File: config.mk
export PLATFORM = asap7
export DESIGN_NAME = lifo_stack_param
export DESIGN_NICKNAME = d
export VERILOG_FILES = /design/src/rtl/lifo_stack_pkg.sv /design/src/rtl/lifo_stack_ctrl.sv /design/src/rtl/lifo_stack_param.sv
export SDC_FILE = /design/constraint.sdc
export NUM_CORES = 1
export LEC_CHECK = 0
export BUFFER_PORTS_ARGS = -buffer_cell BUFx2_ASAP7_75t_R
export CAP_MARGIN = 20
export CORE_UTILIZATION = 55
export CORNER = BC
export CTS_CLUSTER_SIZE = 30
export DETAILED_ROUTE_END_ITERATION = 16
export GPL_TIMING_DRIVEN = 1
export PLACE_DENSITY = 0.78
export SETUP_SLACK_MARGIN = 10.0
export SKIP_CTS_REPAIR_TIMING = 1
export SKIP_LAST_GASP = 1
export SYNTH_ARGS = -nofsm -noshare
export SYNTH_HDL_FRONTEND = slang
export SYNTH_HIERARCHICAL = 1
export SYNTH_MINIMUM_KEEP_SIZE = 0
export SYNTH_SLANG_ARGS = --single-unit
File: constraint.sdc
# times in ps, capacitances in fF
create_clock -name clk -period 235 [get_ports clk]
set_clock_uncertainty 5 [all_clocks]
set_input_delay 23.5 -clock clk [delete_from_list [all_inputs] [get_ports clk]]
set_output_delay 23.5 -clock clk [all_outputs]
set_load 0.5 [all_outputs]
File: src/rtl/lifo_stack_pkg.sv
// Shared types and helpers for the parametrised LIFO stack.
// Op encoding mirrors the {push,pop} input pair so decode is a plain cast.
package lifo_stack_pkg;

  typedef enum logic [1:0] {
    OP_IDLE = 2'b00,
    OP_POP  = 2'b01,
    OP_PUSH = 2'b10,
    OP_REPL = 2'b11
  } op_e;

  function automatic int cnt_width(input int depth);
    return $clog2(depth + 1);
  endfunction

  function automatic op_e decode_op(input logic push, input logic pop);
    return op_e'({push, pop});
  endfunction

endpackage

File: src/rtl/lifo_stack_ctrl.sv
// Stack controller: op decode, occupancy count, flags and error pulses.
// Optional high-water tracking is enabled with LIFO_STACK_WATERMARK_EN.
module lifo_stack_ctrl
  import lifo_stack_pkg::*;
#(
  parameter int DEPTH = 8,
  parameter int CNT_W = cnt_width(DEPTH),
  parameter int IDX_W = $clog2(DEPTH)
) (
  input  logic             clk,
  input  logic             reset,
  input  logic             push,
  input  logic             pop,
`ifdef LIFO_STACK_WATERMARK_EN
  input  logic             hw_clr,
  output logic [CNT_W-1:0] high_water,
`endif
  output logic [CNT_W-1:0] count,
  output logic             empty,
  output logic             full,
  output logic             overflow,
  output logic             underflow,
  output logic             wr_en,
  output logic [IDX_W-1:0] wr_idx,
  output logic [IDX_W-1:0] rd_idx
);

  op_e              op;
  logic [CNT_W-1:0] count_q, count_d;
  logic             ovf_q, ovf_d;
  logic             unf_q, unf_d;
  logic [IDX_W-1:0] top_idx;

  assign op      = decode_op(push, pop);
  assign empty   = (count_q == '0);
  assign full    = (count_q == CNT_W'(DEPTH));
  assign top_idx = IDX_W'(count_q - CNT_W'(1));

  always_comb begin
    count_d = count_q;
    ovf_d   = 1'b0;
    unf_d   = 1'b0;
    wr_en   = 1'b0;
    wr_idx  = IDX_W'(count_q);
    case (op)
      OP_PUSH: begin
        if (full) begin
          ovf_d = 1'b1;
        end else begin
          wr_en   = 1'b1;
          count_d = count_q + CNT_W'(1);
        end
      end
      OP_POP: begin
        if (empty) unf_d = 1'b1;
        else       count_d = count_q - CNT_W'(1);
      end
      OP_REPL: begin
        // Replace-top on an empty stack degenerates into a plain push.
        wr_en = 1'b1;
        if (empty) count_d = count_q + CNT_W'(1);
        else       wr_idx  = top_idx;
      end
      default: ;
    endcase
  end

  always_ff @(posedge clk or negedge reset) begin
    if (!reset) begin
      count_q <= '0;
      ovf_q   <= 1'b0;
      unf_q   <= 1'b0;
    end else begin
      count_q <= count_d;
      ovf_q   <= ovf_d;
      unf_q   <= unf_d;
    end
  end

`ifdef LIFO_STACK_WATERMARK_EN
  logic [CNT_W-1:0] hw_q, hw_d;

  // A clear re-arms the mark at the post-edge occupancy, not at zero.
  always_comb begin
    hw_d = hw_q;
    if (hw_clr)              hw_d = count_d;
    else if (count_d > hw_q) hw_d = count_d;
  end

  always_ff @(posedge clk or negedge reset) begin
    if (!reset) hw_q <= '0;
    else        hw_q <= hw_d;
  end

  assign high_water = hw_q;
`endif

  assign count     = count_q;
  assign overflow  = ovf_q;
  assign underflow = unf_q;
  assign rd_idx    = top_idx;

endmodule

File: src/rtl/lifo_stack_param.sv
// Parametrised LIFO stack top: register-array storage plus zero-latency top read.
// push/pop are single-cycle strobes sampled every rising edge with no backpressure;
// a rejected op is reported by an overflow/underflow pulse on the following cycle.
// Optional high-water mark ports are enabled with LIFO_STACK_WATERMARK_EN.
module lifo_stack_param
  import lifo_stack_pkg::*;
#(
  parameter  int DATA_W = 8,
  parameter  int DEPTH  = 8,
  localparam int CNT_W  = cnt_width(DEPTH)
) (
  input  logic              clk,
  input  logic              reset,
  input  logic              push,
  input  logic              pop,
  input  logic [DATA_W-1:0] data_in,
`ifdef LIFO_STACK_WATERMARK_EN
  input  logic              hw_clr,
  output logic [CNT_W-1:0]  high_water,
`endif
  output logic [DATA_W-1:0] data_out,
  output logic [CNT_W-1:0]  count,
  output logic              empty,
  output logic              full,
  output logic              overflow,
  output logic              underflow
);

  localparam int IDX_W = $clog2(DEPTH);

  logic              wr_en;
  logic [IDX_W-1:0]  wr_idx;
  logic [IDX_W-1:0]  rd_idx;
  logic [DATA_W-1:0] mem_q [DEPTH];
  logic [DATA_W-1:0] mem_d [DEPTH];

  lifo_stack_ctrl #(
    .DEPTH (DEPTH),
    .CNT_W (CNT_W),
    .IDX_W (IDX_W)
  ) u_ctrl (
    .clk        (clk),
    .reset      (reset),
    .push       (push),
    .pop        (pop),
`ifdef LIFO_STACK_WATERMARK_EN
    .hw_clr     (hw_clr),
    .high_water (high_water),
`endif
    .count      (count),
    .empty      (empty),
    .full       (full),
    .overflow   (overflow),
    .underflow  (underflow),
    .wr_en      (wr_en),
    .wr_idx     (wr_idx),
    .rd_idx     (rd_idx)
  );

  always_comb begin
    mem_d = mem_q;
    if (wr_en) mem_d[wr_idx] = data_in;
  end

  // Storage is deliberately left out of reset; only count defines validity.
  always_ff @(posedge clk) begin
    mem_q <= mem_d;
  end

  assign data_out = empty ? '0 : mem_q[rd_idx];

endmodule

==> flow_metrics.tcl, run 1 <==
set metrics [dict create \
    dieWidth_um 11.8 \
    synth_simple_gate_area_frac 0.236 \
    gp_congestion 0.555 \
    r2r_start "u_ctrl/count[2]$_DFFE_PN0P_" \
    ys_warn_count 33 \
    synth_top_area_frac 0.353 \
    worstPathArrival_ps 243 \
    p_leak_nw 38.1 \
    setup_ws_ps -37.0 \
    hold_viol_final 0 \
    r2r_setup_slack_ps -0.8 \
    final_cells 524 \
    p_clk_frac 0.101 \
    clkTransAtPathRegs_ps 27 \
    worstHoldEndpoint "u_ctrl/overflow$_DFF_PN0_" \
    grt_remaining_overflow 0 \
    synth_comb_area_leader "compound AO/OA/AOI/OAI gates" \
    synth_xor_area_frac 0.0121 \
    die_h_um 11.8 \
    grt_pass1_wl_mm 1.46 \
    holdWs_ps 2.40 \
    cts_tree "built" \
    hp-class "primary input to flop" \
    intPower_mw 2.07 \
    avgSynthCellArea_um2 0.138 \
    antenna_left 0 \
    synth_compound_area_frac 0.260 \
    layout.nets 462 \
    wirelength_um 981 \
    cts_max_level 3 \
    start_util 0.575 \
    hold_depth 3 \
    seqPwrFrac 0.321 \
    fin_tns_setup_ps -293 \
    viasPerCell 6.86 \
    slew_viol_final 0 \
    synth-seq-area-share 0.396 \
    maxSlewHeadroom 0.878 \
    cellPowerDensity_nw_per_um2 52000 \
    min_period_ps 272 \
    max_freq_mhz 3680 \
    grt_util_all_layers 0.0826 \
    reg2regPathDepth 9 \
    worstHoldStart "push" \
    final_layout_size_suffix_gt1_frac 0.493 \
    via_count 3596 \
    io_pins 28 \
    place_inst 476 \
    cts_buffers 9 \
    syn-cell-area_um2 52.8 \
    grt_start_max_net_pins 27 \
    async_flop_share 0.0857 \
    wl_per_cell_um 1.87 \
    rsz0062_at_grt "yes" \
    worst_slew_pin_slew_ps 38.9 \
    synthAdderAreaFrac 0 \
    diodes 0 \
    ys_top_cells_by_area "DFFHQNx1 35%, AO21x1 8.9%, NOR2x1 7.1%" \
    wl_m4_um 97 \
    maxCapViolations 0 \
    synth_ff_type "DFFHQNx1" \
    p_sw_frac 0.343 \
    power.switching_mw 1.08 \
    ys_types 39 \
    violations "setup timing" \
    drt_first_pass_iters 4 \
    wirelength_m2_um 395 \
    dieArea_um2 139 \
    num_rows 35 \
    drc 0 \
    cts.sinks 70 \
    post-route-period-util 1.16 \
    syn_inst 382 \
    worst_r2r_endpoint "mem_q[45]$_DFFE_PP_" \
    core_um2 91.9 \
    place_hpwl_um 633 \
    yosysTopAreaCell "DFFHQNx1" \
    endpoint_kind "primary output" \
    start_kind "flop" \
    critPathMaxFanout 6 \
    wl_m3_um 456 \
    peakVddDrop_v 0.0171 \
    grt_pass1_vias 3048 \
    p_comb_frac 0.578 \
    io_buffers 27 \
    clk_latency_ps 47 \
    finalSetupViolCount 15 \
    clockBufferDepth 2 \
    area_delta_synth_final_pct 14.9 \
    synth_seq_cells 70 \
    crit_required_ps 207 \
    critical_path_class "flop to primary output" \
    drt-initial-drc-count 82 \
    clockRootBuffer "BUFx2" \
    status "finished, violations left" \
]
==> state kept, by name, indices dropped and copies added, names as in the netlist <==
name	cells
mem_q	64
u_ctrl/count	4
u_ctrl/underflow	1
u_ctrl/overflow	1
==> synthesized netlist by cell type (2+ instances only) <==
cell type,number
AOI21x1,2
BUFx12f,5
AO221x1,8
BUFx3,7
INVx2,7
AND4x1,3
AND2x2,34
XNOR2x2,3
OA211x2,9
DFFHQNx1,64
NOR2x1,43
OR4x1,6
OAI21x1,2
INVx1,4
AND4x2,3
DFFASRHQNx1,6
AND3x1,3
AO211x2,8
OR3x2,2
BUFx2,6
BUFx4f,2
AO21x1,54
BUFx6f,10
NAND2x1,37
AO21x2,7
OA21x2,34
==> through the flow <==
| step | setup WS [ps] | utilization | area [µm²] | total power [mW] |
|---|---|---|---|---|
| after floorplan | 9.68 | - | 53.1 | 2.44 |
| after global placement | 0.993 | 0.602 | 55.3 | 2.66 |
| after detailed placement | -1.96 | 0.602 | 55.3 | 2.67 |
| after CTS | -55.8 | 0.620 | 56.9 | 2.98 |
| after global routing | -42.8 | 0.661 | 60.7 | 3.25 |
| final | -37.0 | 0.661 | 60.7 | 3.16 |
==> cell families (layout without fill, tap and decap cells) <==
logic type,after synthesis,in the layout
simple gates,137,137
compound gates,126,126
flops,70,70
buf+inv,44,111
xor+xnor,4,4
other cells,1,6
==> final cells by class <==
class	instances	area, µm²
Sequential cell	70	20.9
Timing Repair Buffer	83	7.68
Tap cell	70	2.04
Multi-Input combinational cell	267	27.3
Clock buffer	13	1.52
Inverter	13	0.773
Fill cell	441	31.2
Tie cell	6	0.262
Clock inverter	2	0.146
==> power by group through the flow <==
stage	Combinational (mW)	Clock [mW]	Sequential, mW
after floorplan	1.44	0	1.00
after global placement	1.63	0	1.04
after detailed placement	1.63	0	1.04
after CTS	1.64	0.318	1.02
after global routing	1.89	0.332	1.03
final	1.83	0.318	1.01
==> metal layers <==
| layer | track usage | share of wire | vias up |
|---|---|---|---|
| M5 | 0.0268 | 0.032 | 0 |
| M6 | 0 | 0 | 0 |
| M7 | 0 | 0 | - |
| M3 | 0.153 | 0.46 | 211 |
| M1 | - | - | 1429 |
| M4 | 0.0189 | 0.099 | 31 |
| M2 | 0.207 | 0.40 | 1925 |
==> how the worst max path moves through the flow <==
stage,startpoint,to,slack (ps),cells past startpoint
3_3_place_gp,u_ctrl/count[1]$_DFFE_PN0P_,data_out[6],1,8
4_1_cts,u_ctrl/count[1]$_DFFE_PN0P_,data_out[6],-56,8
2_1_floorplan,u_ctrl/count[1]$_DFFE_PN0P_,mem_q[61]$_DFFE_PP_,10,10
5_1_grt,u_ctrl/count[1]$_DFFE_PN0P_,data_out[3],-43,7
3_5_place_dp,u_ctrl/count[1]$_DFFE_PN0P_,data_out[2],-2,8
6_report,u_ctrl/count[1]$_DFFE_PN0P_,data_out[6],-37,8
==> worst max-delay path, cell delays in order (launching register included) <==
cell	delay, ps
DFFASRHQNx1	58
NAND2x2	18
XNOR2x2	34
INVx3	11
BUFx6f	16
AO211x2	17
OA211x2	20
NOR2x1	7
BUFx3	13
==> layout by cell type, fill, tap and decap left out, types with 2 or more instances in the layout <==
cell type | netlist | final
XNOR2x2 | 3 | 3
INVx3 | 1 | 4
AOI21x1 | 2 | 2
AO211x2 | 8 | 8
OAI21x1 | 2 | 2
AND4x1 | 3 | 2
BUFx2 | 6 | 47
DFFASRHQNx1 | 6 | 6
DFFHQNx1 | 64 | 64
AND2x2 | 34 | 33
AO21x1 | 54 | 52
AO221x1 | 8 | 8
OR4x1 | 6 | 6
TIEHIx1 | 1 | 6
OR3x2 | 2 | 2
NAND2x1 | 37 | 37
BUFx6f | 10 | 16
AND3x1 | 3 | 2
INVx2 | 7 | 6
INVx1 | 4 | 4
OA21x2 | 34 | 34
AND3x2 | 1 | 2
NOR2x1 | 43 | 36
BUFx4f | 2 | 2
AO21x2 | 7 | 9
OA211x2 | 9 | 9
NOR2x2 | 0 | 7
BUFx3 | 7 | 29
AND4x2 | 3 | 4
Note: power is estimated with default switching activity, not from simulation.
==> run 2, diff against run 1 <==
--- a/config.mk
+++ b/config.mk
@@ -12,12 +12,10 @@
 export CTS_CLUSTER_SIZE = 30
 export DETAILED_ROUTE_END_ITERATION = 16
 export GPL_TIMING_DRIVEN = 1
-export PLACE_DENSITY = 0.78
+export PLACE_DENSITY = 0.85
 export SETUP_SLACK_MARGIN = 10.0
 export SKIP_CTS_REPAIR_TIMING = 1
 export SKIP_LAST_GASP = 1
 export SYNTH_ARGS = -nofsm -noshare
 export SYNTH_HDL_FRONTEND = slang
-export SYNTH_HIERARCHICAL = 1
-export SYNTH_MINIMUM_KEEP_SIZE = 0
 export SYNTH_SLANG_ARGS = --single-unit
==> run 2 against run 1 <==
Register-to-register slack better by 17 ps. Maximum frequency up 5.0%. Critical endpoint is now data_out[2]. Largest power group unchanged. The flow still finishes with violations (setup timing). Non-clock buffer count is 2 lower. Cell area grew 4.7%.
==> flow_metrics.tcl, run 2 <==
set metrics [dict create \
    grt_util_all_layers 0.0946 \
    rsz0062_at_grt "yes" \
    synth_ff_type "DFFHQNx1" \
    critPathMaxFanout 6 \
    crit_buf_inv 6 \
    layout_commonest_cell "DFFHQNx1" \
    grt_pass1_wl_mm 1.78 \
    worst_slew_pin_slew_ps 67.4 \
    power_mw 2.94 \
    critical_path.most_common_cell "BUFx6f" \
    endpoint_kind "primary output" \
    min_period_ps 259 \
    grt_pass1_vias 3571 \
    p_comb_frac 0.546 \
    io_pins 28 \
    clkTransAtPathRegs_ps 26 \
    via_count 4033 \
    synth-seq-area-share 0.379 \
    hold_viol_final 0 \
    layout_common_cells "64 x DFFHQNx1, 49 x BUFx2, 44 x OA21x2" \
    area_delta_synth_final_pct 15.0 \
    cts_tree "built" \
    ys_warn_count 1 \
    wl_per_cell_um 2.16 \
    crit_chain "BUFx6f, INVx6, BUFx6f, BUFx6f, BUFx3, OAI21x1, AO222x2, AND3x1, BUFx2" \
    critical_path_class "flop to primary output" \
    clockRootBuffer "BUFx2" \
    syn-cell-area_um2 55.3 \
    stdcell_area_um2 63.5 \
    synth_seq_cells 70 \
    viasPerCell 7.31 \
    setup_ws_ps -23.9 \
    final_layout_size_suffix_gt1_frac 0.423 \
    slew_viol_final 0 \
    core_um2 97.1 \
    hp-class "primary input to flop" \
    max_freq_mhz 3860 \
    num_rows 36 \
    crit_family "buffers and inverters" \
    seqPwrFrac 0.335 \
    crit_required_ps 207 \
    clk_latency_ps 47 \
    wirelength_m2_um 432 \
    wl_m3_um 588 \
    die_h_um 12.0 \
    maxCapViolations 0 \
    fillers 445 \
    synth_top_area_frac 0.338 \
    wl_m4_um 147 \
    cts_max_level 3 \
    place_hpwl_um 813 \
    grt_start_max_net_pins 24 \
    power.switching_mw 1.03 \
    worstPathArrival_ps 230 \
    clockBufferDepth 2 \
    diodes 0 \
    p_clk_frac 0.119 \
    drt-initial-drc-count 63 \
    top_register "mem_q" \
    cts.sinks 70 \
    gp_congestion 0.597 \
    peakVddDrop_v 0.0165 \
    maxSlewHeadroom 0.789 \
    violations "setup timing" \
    yosysTopAreaCell "DFFHQNx1" \
    synth_common_cells "64 x DFFHQNx1, 44 x OA21x2, 41 x INVx1" \
    avgSynthCellArea_um2 0.132 \
    p_leak_nw 38.1 \
    p_sw_frac 0.351 \
    start_util 0.569 \
    dieWidth_um 12.0 \
    ys_types 37 \
    slowest_stage "DFFASRHQNx1" \
    cellPowerDensity_nw_per_um2 46300 \
    antenna_left 0 \
    post-route-period-util 1.10 \
    wirelength_mm 1.19 \
    ys_top_cells_by_area "DFFHQNx1 34%, OA21x2 8.1%, AO211x2 6.8%" \
    start_kind "flop" \
    cts_buffers 9 \
    async_flop_share 0.0857 \
    syn_inst 419 \
    drt_first_pass_iters 4 \
    critPathMaxStageDelay_ps 47 \
    layout.nets 488 \
    io_buffers 27 \
    intPower_mw 1.91 \
    status "finished, violations left" \
    dieArea_um2 145 \
    grt_remaining_overflow 0 \
    largest_reg_flops 64 \
    finalSetupViolCount 8 \
    synth_most_common_cell "DFFHQNx1" \
    place_area_um2 58.3 \
    drc 0 \
]
## run 2: changes by cell type after synthesis, moves of 12 or more
| cell | delta |
|---|---|
| NOR2x1 | -28 |
| INVx1 | +37 |
| NAND2x1 | -13 |
| AO21x1 | -21 |
| BUFx2 | +13 |
| AND3x1 | +12 |
| AND2x2 | -19 |
| OR3x1 | +25 |
## run 2: per-stage QoR
stage                     worst slack [ps]  cells   util  hold WS (ps)  setup TNS, ps
after floorplan                       38.8    424      -          1.60              0
after global placement                21.0    507  0.600          22.5              0
final                                -23.9    552  0.654          6.29           -144
after global routing                 -30.1    552  0.654          4.24           -202
after CTS                            -33.9    522  0.620         -37.3           -214
after detailed placement              17.4    507  0.600          23.0              0
## run 2: final cells by class
cell class	instances	area, µm²	area share
Tie cell	6	0.262	0.00413
Tap cell	72	2.10	0.0330
Inverter	44	2.07	0.0326
Timing Repair Buffer	81	7.32	0.115
Multi-Input combinational cell	264	29.0	0.456
Sequential cell	70	20.9	0.330
Clock buffer	14	1.79	0.0282
Clock inverter	1	0.0729	0.00115
## run 2: logic make-up (layout without fill, tap and decap cells)
kind of cell,Yosys count,after routing,synth area share
other,1,6,0.000792
XOR/XNOR,4,4,0.0119
flip-flops,70,70,0.379
AO/OA/AOI/OAI,138,138,0.307
AND/OR/NAND/NOR,122,122,0.203
buffers and inverters,84,140,0.0992
## run 2: worst min-delay path, delay by kind of cell
kind	cells	cell delay, ps
AO/OA/AOI/OAI	1	18
buffers and inverters	2	29
## run 2: per-layer routing
| metal | up-vias | track usage |
|---|---|---|
| M1 | 1540 | - |
| M2 | 2167 | 0.224 |
| M3 | 295 | 0.189 |
| M4 | 29 | 0.0277 |
| M5 | 2 | 0.0199 |
| M6 | 0 | 0 |
| M7 | - | 0 |
## run 2: path summary, 6_finish.rpt
check	from	endpoint	slack (ps)	cells past startpoint
max reg2reg	u_ctrl.count[1]$_DFFE_PN0P_	mem_q[26]$_DFFE_PP_	16	9
max	u_ctrl.count[1]$_DFFE_PN0P_	data_out[2]	-24	9
min	data_in[2]	mem_q[10]$_DFFE_PP_	6	3
min in group asynchronous	reset	u_ctrl.underflow$_DFF_PN0_	9	5
min reg2reg	mem_q[31]$_DFFE_PP_	mem_q[31]$_DFFE_PP_	41	2
max in group asynchronous	reset	u_ctrl.count[0]$_DFFE_PN0P_	201	5
## run 2: power by group through the flow
stage / sequential [mW] / combinational, mW / clock (mW)
global placement: 1.01 / 1.39 / 0
floorplan: 0.990 / 1.20 / 0
CTS: 0.998 / 1.41 / 0.349
finish: 0.987 / 1.61 / 0.351
global route: 0.998 / 1.66 / 0.361
detailed placement: 1.02 / 1.40 / 0
